## config.mk

```make
export PLATFORM = ihp-sg13g2
export DESIGN_NAME = trace_recorder_flat
export DESIGN_NICKNAME = d
export VERILOG_FILES = /design/src/rtl/trace_recorder_if.sv /design/src/rtl/trace_recorder.sv /design/src/flat_wrapper.sv
export SDC_FILE = /design/constraint.sdc
export NUM_CORES = 1
export LEC_CHECK = 0
export BUFFER_PORTS_ARGS = -buffer_cell sg13g2_buf_2
export CORE_ASPECT_RATIO = 1.2
export CORE_MARGIN = 25
export CORE_UTILIZATION = 50
export DETAILED_ROUTE_END_ITERATION = 7
export HOLD_SLACK_MARGIN = 0.1
export PLACE_DENSITY = 0.74
export SETUP_SLACK_MARGIN = 0.15
export SLEW_MARGIN = 25
export SYNTH_ARGS = -nofsm -noshare
export SYNTH_HDL_FRONTEND = slang
export SYNTH_SLANG_ARGS = --single-unit
export TNS_END_PERCENT = 30
```

## constraint.sdc

```tcl
create_clock -name clock -period 2 [get_ports clock]
set_input_delay 0.3 -clock clock [delete_from_list [all_inputs] [get_ports clock]]
set_output_delay 0.3 -clock clock [all_outputs]
set_load 0.01 [all_outputs]
```

## src/rtl/trace_recorder_if.sv

```systemverilog
// Ready/valid frame-word stream from trace_recorder (master) to the host (slave).
interface trace_recorder_if #(
    parameter int unsigned OUT_W = 32
);
    logic             out_valid;
    logic             out_ready;
    logic [OUT_W-1:0] out_data;
    logic             out_last;

    modport master (output out_valid, output out_data, output out_last, input out_ready);
    modport slave  (input out_valid, input out_data, input out_last, output out_ready);
endinterface

```

## src/rtl/trace_recorder.sv

```systemverilog
// Captures timestamped sample vectors into a FIFO and streams them as stamp+chunk word frames.
// Optional TRACE_RECORDER_DEDUP_EN suppresses captures equal to the last pushed sample.
module trace_recorder #(
    parameter int unsigned SAMPLE_W = 96,
    parameter int unsigned OUT_W    = 32,
    parameter int unsigned DEPTH    = 8
) (
    input  logic                clock,
    input  logic                reset,
    input  logic                record_en,
    input  logic                sample_valid,
    input  logic [SAMPLE_W-1:0] sample,
    trace_recorder_if.master    out,
    output logic [15:0]         dropped,
    output logic                overflow,
    output logic                empty
);
    localparam int unsigned NW   = (SAMPLE_W + OUT_W - 1) / OUT_W;
    localparam int unsigned PtrW = $clog2(DEPTH);
    localparam int unsigned CntW = PtrW + 1;
    localparam int unsigned IdxW = (NW > 1) ? $clog2(NW) : 1;

    typedef enum logic [1:0] {StIdle, StHdr, StData} state_e;

    state_e            state_q, state_d;
    logic [IdxW-1:0]   idx_q, idx_d;
    logic [OUT_W-1:0]  cyc_q, cyc_d;
    logic [PtrW-1:0]   wr_ptr_q, wr_ptr_d;
    logic [PtrW-1:0]   rd_ptr_q, rd_ptr_d;
    logic [CntW-1:0]   count_q, count_d;
    logic [15:0]       dropped_q, dropped_d;
    logic              overflow_q, overflow_d;
    logic              out_valid_q, out_valid_d;

    logic [OUT_W-1:0]    stamp_mem_q  [DEPTH];
    logic [SAMPLE_W-1:0] sample_mem_q [DEPTH];

    logic                capture, full, push, pop, is_new;
    logic [NW*OUT_W-1:0] head_padded;
    logic [OUT_W-1:0]    out_data_w;

`ifdef TRACE_RECORDER_DEDUP_EN
    logic [SAMPLE_W-1:0] last_q, last_d;
    logic                have_prev_q, have_prev_d;

    assign is_new = !have_prev_q || (sample != last_q);

    always_comb begin
        last_d      = last_q;
        have_prev_d = have_prev_q;
        if (push) begin
            last_d      = sample;
            have_prev_d = 1'b1;
        end
    end
`else
    assign is_new = 1'b1;
`endif

    always_comb begin
        capture = record_en && sample_valid && is_new;
        // Full is judged on registered occupancy, so a same-cycle pop cannot save the capture.
        full    = (count_q == CntW'(DEPTH));
        push    = capture && !full;
        pop     = (state_q == StData) && out.out_ready && (idx_q == IdxW'(NW - 1));

        cyc_d      = cyc_q + 1'b1;
        wr_ptr_d   = push ? wr_ptr_q + 1'b1 : wr_ptr_q;
        rd_ptr_d   = pop ? rd_ptr_q + 1'b1 : rd_ptr_q;
        count_d    = count_q + CntW'(push) - CntW'(pop);
        overflow_d = overflow_q || (capture && full);
        dropped_d  = dropped_q;
        if (capture && full && (dropped_q != 16'hFFFF)) begin
            dropped_d = dropped_q + 16'd1;
        end

        state_d = state_q;
        idx_d   = idx_q;
        unique case (state_q)
            StIdle: if (count_q != '0) state_d = StHdr;
            StHdr: begin
                if (out.out_ready) begin
                    state_d = StData;
                    idx_d   = '0;
                end
            end
            StData: begin
                if (pop) begin
                    state_d = (count_d != '0) ? StHdr : StIdle;
                end else if (out.out_ready) begin
                    idx_d = idx_q + 1'b1;
                end
            end
            default: state_d = StIdle;
        endcase
        out_valid_d = (state_d != StIdle);
    end

    // Head entry is read in place; writes never target rd_ptr while it is occupied.
    always_comb begin
        head_padded                 = '0;
        head_padded[SAMPLE_W-1:0]   = sample_mem_q[rd_ptr_q];
        out_data_w                  = '0;
        if (state_q == StHdr) begin
            out_data_w = stamp_mem_q[rd_ptr_q];
        end else if (state_q == StData) begin
            for (int k = 0; k < int'(NW); k++) begin
                if (idx_q == IdxW'(k)) out_data_w = head_padded[k*OUT_W +: OUT_W];
            end
        end
    end

    always_ff @(posedge clock or negedge reset) begin
        if (!reset) begin
            state_q     <= StIdle;
            idx_q       <= '0;
            cyc_q       <= '0;
            wr_ptr_q    <= '0;
            rd_ptr_q    <= '0;
            count_q     <= '0;
            dropped_q   <= '0;
            overflow_q  <= 1'b0;
            out_valid_q <= 1'b0;
`ifdef TRACE_RECORDER_DEDUP_EN
            last_q      <= '0;
            have_prev_q <= 1'b0;
`endif
        end else begin
            state_q     <= state_d;
            idx_q       <= idx_d;
            cyc_q       <= cyc_d;
            wr_ptr_q    <= wr_ptr_d;
            rd_ptr_q    <= rd_ptr_d;
            count_q     <= count_d;
            dropped_q   <= dropped_d;
            overflow_q  <= overflow_d;
            out_valid_q <= out_valid_d;
`ifdef TRACE_RECORDER_DEDUP_EN
            last_q      <= last_d;
            have_prev_q <= have_prev_d;
`endif
        end
    end

    always_ff @(posedge clock) begin
        if (push) begin
            stamp_mem_q[wr_ptr_q]  <= cyc_q;
            sample_mem_q[wr_ptr_q] <= sample;
        end
    end

    assign out.out_valid = out_valid_q;
    assign out.out_data  = out_data_w;
    assign out.out_last  = (state_q == StData) && (idx_q == IdxW'(NW - 1));
    assign dropped       = dropped_q;
    assign overflow      = overflow_q;
    assign empty         = (count_q == '0) && (state_q == StIdle);
endmodule

```

## src/flat_wrapper.sv

```systemverilog
// flat-port wrapper written by rule: the top's interface ports become plain ports
module trace_recorder_flat 
#(
    parameter int unsigned SAMPLE_W = 96,
    parameter int unsigned OUT_W    = 32,
    parameter int unsigned DEPTH    = 8
)
  (clock, reset, record_en, sample_valid, sample, dropped, overflow, empty, out_out_valid, out_out_data, out_out_last, out_out_ready);
  trace_recorder_if #(.OUT_W(OUT_W)) out_i ();
  input  logic clock;
  input  logic reset;
  input  logic record_en;
  input  logic sample_valid;
  input  logic [SAMPLE_W-1:0] sample;
  output logic [15:0] dropped;
  output logic overflow;
  output logic empty;
  output wire logic [$bits(out_i.out_valid)-1:0] out_out_valid;
  output wire logic [$bits(out_i.out_data)-1:0] out_out_data;
  output wire logic [$bits(out_i.out_last)-1:0] out_out_last;
  input wire logic [$bits(out_i.out_ready)-1:0] out_out_ready;
  assign out_out_valid = out_i.out_valid;
  assign out_out_data = out_i.out_data;
  assign out_out_last = out_i.out_last;
  assign out_i.out_ready = out_out_ready;
  trace_recorder #(.SAMPLE_W(SAMPLE_W), .OUT_W(OUT_W), .DEPTH(DEPTH)) u_core (.clock(clock), .reset(reset), .record_en(record_en), .sample_valid(sample_valid), .sample(sample), .out(out_i), .dropped(dropped), .overflow(overflow), .empty(empty));
endmodule
```

Word-level counts from Yosys, hierarchy flattened
Memory sizes are Yosys's and may differ from the RTL's.
Cells that the tools add are included.
{"block": "classes", "mux": 16, "reduce_logical": 18, "magnitude_cmp": 0, "n_addsub": 7, "shift": 0, "div": 0, "n_eq_ne": 9, "multipliers": 0, "bitwise_logic": 0}
{"cell": "2-to-1 mux 32 bit", "count": 5}
{"cell": "adder 32 x 1 -> 32 bit (second input constant)", "count": 1}
{"cell": "adder 16 x 1 -> 16 bit (second input constant)", "count": 1}
{"cell": "inequality test 16 bit (second input constant)", "count": 1}
{"cell": "2-to-1 mux 2 bit", "count": 6}
{"cell": "logical AND 1 bit", "count": 8}
{"cell": "nonzero test 4 bit", "count": 2}
{"cell": "adder 3 x 1 -> 3 bit (second input constant)", "count": 2}
{"cell": "inequality test 2 bit (second input constant)", "count": 3}
{"cell": "one-hot mux 2 bit (3 select lines)", "count": 1}
{"cell": "adder 4 x 1 -> 4 bit", "count": 1}
{"cell": "== test 2 x 1 -> 1 bit (second input constant)", "count": 2}
{"cell": "== test 2 bit (second input constant)", "count": 2}
{"cell": "== test 4 bit (second input constant)", "count": 1}
{"cell": "logical NOT 2 bit", "count": 2}
{"cell": "logical NOT 4 bit", "count": 1}
{"cell": "one-hot mux 2 bit (2 select lines)", "count": 1}
{"cell": "AND reduction 4 bit", "count": 1}
{"cell": "nonzero test 2 bit", "count": 2}
{"cell": "subtractor 4 x 1 -> 4 bit", "count": 1}
{"cell": "2-to-1 mux 1 bit", "count": 3}
{"cell": "adder 2 x 1 -> 2 bit (second input constant)", "count": 1}
{"cell": "logical NOT 1 bit", "count": 1}
{"cell": "logical OR 1 bit", "count": 1}
{"block": "word_totals", "romBits": 0, "reg_bits": 64, "in_bits": 101, "n_memories": 2, "ramBits": 1024, "latchBits": 0}
{"name": "u_core.sample_mem_q", "words": 8, "width": 96, "read_ports": 1, "rd_ports_with_merged_regs": 0, "wr": 1, "line": "trace_recorder.sv:36", "source": "logic [SAMPLE_W-1:0] sample_mem_q [DEPTH];"}
{"name": "u_core.stamp_mem_q", "words": 8, "width": 32, "read_ports": 1, "rd_ports_with_merged_regs": 0, "wr": 1, "line": "trace_recorder.sv:35", "source": "logic [OUT_W-1:0] stamp_mem_q [DEPTH];"}

Logic depth before layout (Yosys ltp)
Gate-level depths: netlist of the first run.
{"block": "depth", "word_depth": 10, "ltp_mapped": 10, "ltp_nobuf": 5}

Worst setup path after synthesis of the first run
No wires, ideal clock.
{"block": "synth_path", "kind": "register to output", "start": "reg u_core.rd_ptr_q[1]", "end": "out out_out_data[20]", "slack_ns": 0.554, "arrival_time_ns": 1.146, "path_stages_with_launch": 9, "path_buffers": 4, "path_cell_list": "dfrbpq_1 > buf_1 > buf_2 > buf_2 > buf_2 > mux4_1 > or2_1 > a22oi_1 > o21ai_1"}
{"block": "synth_between", "elab_chain_cells": 6, "elab_cells_between_ends": 7, "classes_between": "mux: 5; memory: 2"}
{"element": "start, declared", "line": "trace_recorder.sv:29", "source": "logic [PtrW-1:0] rd_ptr_q, rd_ptr_d;"}
{"element": "start signal, assigned", "line": "trace_recorder.sv:133", "source": "rd_ptr_q <= rd_ptr_d;"}
{"element": "memory read (8 x 96 bit)"}
{"element": "2-to-1 mux 32 bit (3 in series)", "line": "trace_recorder.sv:108", "source": "if (idx_q == IdxW'(k)) out_data_w = head_padded[k*OUT_W +: OUT_W];"}
{"element": "2-to-1 mux 32 bit", "line": "trace_recorder.sv:106", "source": "end else if (state_q == StData) begin"}
{"element": "2-to-1 mux 32 bit (*)", "line": "trace_recorder.sv:104", "source": "if (state_q == StHdr) begin"}
{"element": "end, declared", "line": "flat_wrapper.sv:19", "source": "output wire logic [$bits(out_i.out_data)-1:0] out_out_data;"}
Mark *: on every way between the ends. The rest lies on a longest branch, timed or not.

Worst setup path after layout of the first run
{"block": "layout_path", "start": "reg u_core.rd_ptr_q[1]", "end": "out out_out_data[11]"}
The elaborated chain is that of the path after synthesis.

==> results of run 1 <==
==> cells in the mapped netlist, drive strengths merged, types with 12 or more instances <==
cell type / number / area, sq um
nor2: 17 / 127
or2: 25 / 227
dfrbpq: 1088 / 53300
nand2: 28 / 203
mux2: 1283 / 23300
mux4: 22 / 838
and2: 18 / 163
o21ai: 257 / 2330
nor3: 13 / 125
buf: 451 / 5020
inv: 16 / 87.1
xnor2: 34 / 494
nand4: 12 / 131
and4: 37 / 537
nand3: 18 / 163
a221oi: 64 / 929
nand2b: 221 / 2000
a22oi: 204 / 2210
==> flip-flops by register name, indices dropped and copies added, names as in the netlist, 3 cells and up <==
name	count
u_core.stamp_mem_q	256
u_core.dropped	16
u_core.count_q	4
u_core.sample_mem_q	768
u_core.rd_ptr_q	3
u_core.cyc_q	32
u_core.wr_ptr_q	3
==> worst min-delay path by stage <==
stage          slack [ps]                startpoint                          to  depth (start not counted)
3_5_place_dp          270          u_core.cyc_q[31]            u_core.cyc_q[31]                          1
5_1_grt               130                sample[70]  u_core.sample_mem_q[3][70]                          2
3_3_place_gp          270          u_core.cyc_q[31]            u_core.cyc_q[31]                          1
2_1_floorplan         260  u_core.stamp_mem_q[6][0]    u_core.stamp_mem_q[6][0]                          2
6_report              190                sample[72]  u_core.sample_mem_q[7][72]                          2
4_1_cts               100                sample[73]  u_core.sample_mem_q[2][73]                          2
==> area by class of cell <==
type / instances / share of cell area [%]
inverters: 16 / 0.0758
tie cells: 1024 / 6.47
flip-flops and latches: 1088 / 46.4
repair buffers: 845 / 9.50
multi-input cells: 2301 / 30.0
clock buffers: 193 / 7.62
==> timing repair <==
item                                   in CTS  in global routing
pin swaps                                  55                 44
endpoints found under the hold margin     701                  7
hold buffers                               94                  2
setup endpoints to repair                  32                 47
setup buffers                              41                 13
gates resized for setup                   238                 79
==> critical path, stage by stage (launching register included) <==
cell and delay [ps]:
dfrbpq_2 230, buf_8 120, buf_8 90, buf_4 120, mux4_1 280, or2_1 130
a22oi_1 200, o21ai_1 230, buf_2 140
==> per-stage QoR <==
step | cells | setup TNS, ps | util, % | total power (uW)
floorplan | 4880 | 0 | - | 56900
global route | 5467 | -10880 | 62.5 | 89800
finish | 5467 | -4910 | 62.5 | 86700
global placement | 5123 | -511 | 55.4 | 63100
detailed placement | 5124 | -959 | 55.4 | 63600
CTS | 5452 | -7830 | 62.0 | 86000
==> kinds of logic after synthesis <==
kind of cell,synth area share (%)
flops,57.5
mux,26.0
other cells,0.00782
compound gates,6.05
buf+inv,5.51
simple gates,4.27
xor+xnor,0.704
==> metal layers <==
layer / share of wire [%] / track usage (%) / routed length (um)
Metal3: 44 / 16.7 / 83500
Metal5: 0.19 / 0.0630 / 361
Metal4: 3.8 / 0.433 / 7180
Metal2: 52 / 25.1 / 98800
==> power groups by stage <==
stage               Combinational (uW)  Sequential, uW  Clock [uW]
floorplan                        14500           42400           0
global placement                 19700           43400           0
detailed placement               20000           43600           0
CTS                              21700           43400       20900
global route                     24200           44000       21700
finish                           22500           43400       20800
==> impl_metrics.tcl, run 1 <==
set metrics [dict create \
    postSynthAreaPerCell_sq_um 24.1 \
    switchingPower_uw 19200 \
    multi_input_area_sq_um 34400 \
    port_buffers 152 \
    slew_headroom_pct 86.1 \
    nNetsFinal 5562 \
    taps 0 \
    synth_ff_type "dfrbpq_1" \
    initial_core_util_pct 50.4 \
    ant_nets 0 \
    syn-cell-area_sq_um 92800 \
    dr.pass1.iters 5 \
    yosys_warnings 1 \
    clk_latency_ps 430 \
    worstPathArrival_ps 1950 \
    post_dp_cell_area_sq_um 102000 \
    grt_pass1_vias 35355 \
    grt_usage_pct 10.4 \
    power_density_nw_per_um2 754 \
    hpwl_mm 141 \
    pwr-share-seq_pct 50.0 \
    hold_slack_ps 185 \
    antenna_cells 0 \
    clock.fmax_ghz 0.445 \
    status "finished with violations" \
    preCtsSetupSlack_ps -332 \
    fillers 8328 \
    drv_slew 0 \
    reg2reg_from "u_core.cyc_q[1]" \
    critPathRequiredTime_ps 1700 \
    clkTransAtPathRegs_ps 20 \
    cts.sinks 1088 \
    clockRootBuffer "buf_16" \
    die_h_um 522 \
    htreeDepth 5 \
    final-hold-violation-count 0 \
    reg2reg_slack_ps 250 \
    worstReg2RegEnd "u_core.cyc_q[24]" \
    worstSetupEndpointType "output pin" \
    syn2layout_area_growth_pct 23.9 \
    fin_crit_sh_pct 112 \
    comb_power_share_pct 26.0 \
    grt_pass1_wl_mm 278 \
    power_frac_clock_pct 24.0 \
    seq_area_sq_um 53300 \
    cap_violations 0 \
    reg2reg_depth 8 \
    synth.distinct_cells 35 \
    p_int_uw 67500 \
    grt_start_max_net_pins 17 \
    cts_tree "done" \
    p_sw_share_pct 22.2 \
    worst_pin_slew_ps 349 \
    final_cell_mix "mux2_1, dfrbpq_1, tiehi, buf_2, o21ai_1" \
    period_needed_ps 2250 \
    cp-endpoint "out_out_data[11]" \
    finalWorstSetupSlack_ps -247 \
    post_drt_wl_per_cell_um 34.7 \
    finalSetupViolations 32 \
    core_sq_um 184000 \
    routed_wl_mm 190 \
    rows 124 \
    ioPinCount 153 \
    overflow 0 \
    drv_fanout 1 \
    ys_ff_latch 1088 \
    netlist_instances 3857 \
    antenna_found_initial 1 \
    die_area_sq_um 231000 \
    peakVddDrop_mv 14.5 \
    violations "fanout limit, setup timing" \
    die_x_um 443 \
    postLayoutCellArea_sq_um 115000 \
    clk_path_buf_depth 4 \
    drive_gt1_share_pct 13.8 \
    final_common_cell "mux2_1" \
    yosysSeqAreaShare_pct 57.5 \
    rsz0062_at_grt "true" \
    cp-start-kind "register" \
    p_leak_uw 5.31 \
    cp-startpoint "u_core.rd_ptr_q[1]" \
    worstSetupPathType "reg -> out" \
    via_per_inst 6.09 \
    globalplace.congestion 0.492 \
    critPathMaxFanout 8 \
    skew_ps 38.2 \
    hold_path_class "in -> reg" \
    drt_first_iter_violations 1935 \
    drc 0 \
    cts_buffers 185 \
    vias 33286 \
]
Power figures use the tool's default switching activity.
==> run 2: changes to the inputs <==
--- a/config.mk
+++ b/config.mk
@@ -10,7 +10,7 @@
 export CORE_MARGIN = 25
 export CORE_UTILIZATION = 50
 export DETAILED_ROUTE_END_ITERATION = 7
-export HOLD_SLACK_MARGIN = 0.1
+export HOLD_SLACK_MARGIN = 0.03
 export PLACE_DENSITY = 0.74
 export SETUP_SLACK_MARGIN = 0.15
 export SLEW_MARGIN = 25
==> constraint.sdc (replaced) <==
create_clock -name clock -period 2 [get_ports clock]
set_input_delay 0.3 -clock clock [delete_from_list [all_inputs] [get_ports clock]]
set_output_delay 0.3 -clock clock [all_outputs]
set_load 0.005 [all_outputs]
==> run 2 against run 1 <==
The flow still finishes with violations (fanout limit, setup timing). Count of clock-buffer cells in the layout unchanged. Routed wire length down 1.0%. Setup slack improved by 16 ps. Global-route usage is 0.098 points lower. Via count shrank 2.1%. Total power shrank 0.36%. Cell area shrank 1.8%. Critical path type unchanged.
==> impl_metrics.tcl, run 2 (synthesis results as in run 1) <==
set metrics [dict create \
    status "finished with violations" \
    violations "fanout limit, setup timing" \
    cts_buffers 185 \
    hold_buffers 0 \
    critPathMaxFanout 6 \
    drt_first_iter_violations 1734 \
    dp_cells 5117 \
    overflow 0 \
    vias 32592 \
    period_needed_ps 2230 \
    grt_pass1_wl_mm 274 \
    finalWorstSetupSlack_ps -231 \
    cts.sinks 1088 \
    rsz0062_at_grt "true" \
    worstSetupEndpointType "output pin" \
    p_int_uw 67200 \
    initial_core_util_pct 50.4 \
    comb_power_share_pct 25.6 \
    postLayoutCellArea_sq_um 113000 \
    cts_tree "done" \
    post_dp_cell_area_sq_um 102000 \
    ant_nets 0 \
    cp-startpoint "u_core.rd_ptr_q[1]" \
    cap_violations 0 \
    die_x_um 443 \
    worstPathArrival_ps 1930 \
    reg2reg_slack_ps 290 \
    switchingPower_uw 19200 \
    post_drt_wl_per_cell_um 35.1 \
    reg2reg_depth 8 \
    hpwl_mm 141 \
    hold_slack_ps 136 \
    rows 124 \
    finalSetupViolations 32 \
    antenna_found_initial 3 \
    largest_register "u_core.sample_mem_q" \
    slew_headroom_pct 84.7 \
    clk_path_buf_depth 4 \
    cp-start-kind "register" \
    worstSetupPathType "reg -> out" \
    largest_reg_flops 768 \
    p_sw_share_pct 22.2 \
    routed_wl_mm 188 \
    power_density_nw_per_um2 765 \
    power_frac_clock_pct 24.1 \
    via_per_inst 6.09 \
    worst_pin_slew_ps 384 \
    drc 0 \
    instances_no_fill 5348 \
    reg2reg_from "u_core.count_q[0]" \
    largestRegisters "u_core.sample_mem_q (768), u_core.stamp_mem_q (256), u_core.cyc_q (32)" \
    final_common_cell "mux2_1" \
    htreeDepth 5 \
    grt_usage_pct 10.3 \
    fin_total_pwr_uw 86400 \
    grt_start_max_net_pins 17 \
    clock.fmax_ghz 0.448 \
    cp-endpoint "out_out_data[4]" \
    skew_ps 12.9 \
    nNetsFinal 5441 \
    die_area_sq_um 231000 \
    p_leak_uw 5.39 \
    dr.pass1.iters 5 \
    pwr-share-seq_pct 50.2 \
    drv_fanout 1 \
    clockRootBuffer "buf_16" \
    clkTransAtPathRegs_ps 20 \
    critPathRequiredTime_ps 1700 \
    drive_gt1_share_pct 13.6 \
    core_sq_um 184000 \
    worstReg2RegEnd "u_core.sample_mem_q[0][9]" \
    globalplace.congestion 0.498 \
    hold_path_class "in -> reg" \
    drv_slew 0 \
    fin_crit_sh_pct 112 \
    final-hold-violation-count 0 \
    port_buffers 152 \
    peakVddDrop_mv 12.2 \
    die_h_um 522 \
    grt_pass1_vias 34910 \
    ioPinCount 153 \
    taps 0 \
    syn2layout_area_growth_pct 21.6 \
    clk_latency_ps 420 \
    final_cell_mix "mux2_1, dfrbpq_1, tiehi, buf_2, o21ai_1" \
]
==> run 2: cell types whose count changed in the layout (fill, tap and decap cells not counted), sizes merged <==
cell         delta
buf            -25
antennanp       +2
dlygate4sd3    -96
==> run 2: stage by stage <==
stage	TNS, ps	worst slack [ps]	util (%)
6_report	-4480	-231	61.3
5_1_grt	-9800	-402	61.3
4_1_cts	-7270	-317	60.9
3_5_place_dp	-65.9	-41.5	55.4
3_3_place_gp	-46.6	-26.8	55.4
2_1_floorplan	0	578	-
==> run 2: power groups by stage <==
| stage | Combinational [uW] | Clock, uW | Sequential, uW |
|---|---|---|---|
| 2_1_floorplan | 14400 | 0 | 42300 |
| 3_3_place_gp | 19900 | 0 | 43400 |
| 3_5_place_dp | 20100 | 0 | 43600 |
| 4_1_cts | 21500 | 20900 | 43400 |
| 5_1_grt | 23800 | 21700 | 44000 |
| 6_report | 22200 | 20900 | 43400 |
==> run 2: how the worst min path moves through the flow <==
stage,from,to,slack (ps),depth (start not counted)
final,sample[50],u_core.sample_mem_q[6][50],140,2
after global routing,sample[50],u_core.sample_mem_q[6][50],40,2
after CTS,sample[50],u_core.sample_mem_q[6][50],40,2
after detailed placement,u_core.cyc_q[31],u_core.cyc_q[31],270,1
after floorplan,u_core.stamp_mem_q[6][0],u_core.stamp_mem_q[6][0],260,2
after global placement,u_core.overflow,u_core.overflow,270,1
==> run 2: critical path, cell delays in order, from the launching register on <==
cell and delay [ps]:
dfrbpq_2 210, buf_16 90, buf_16 80, buf_16 80
buf_16 70, buf_2 90, buf_8 80, mux4_1 280
or2_1 170, a22oi_1 100, o21ai_1 110, buf_2 140
==> run 2: what timing repair did <==
action | 4_1_cts | 5_1_grt
gates resized for setup | 173 | 98
pin swaps | 54 | 48
endpoints found under the setup margin | 32 | 43
cloned | 0 | 0
setup buffers | 25 | 11
==> run 2: per-layer routing <==
layer,routed length [um],track usage (%)
Metal5,43,0
Metal2,99200,25.0
Metal3,83200,16.7
Metal4,5310,0.338
==> run 2: layout make-up <==
type | count | area (sq um)
sequential | 1088 | 53300
clock buffer | 193 | 8750
timing repair buffer | 724 | 8810
fill | 8435 | 71200
tie | 1024 | 7430
antenna | 2 | 10.9
inverter | 16 | 87.1
multi-input combinational | 2301 | 34400
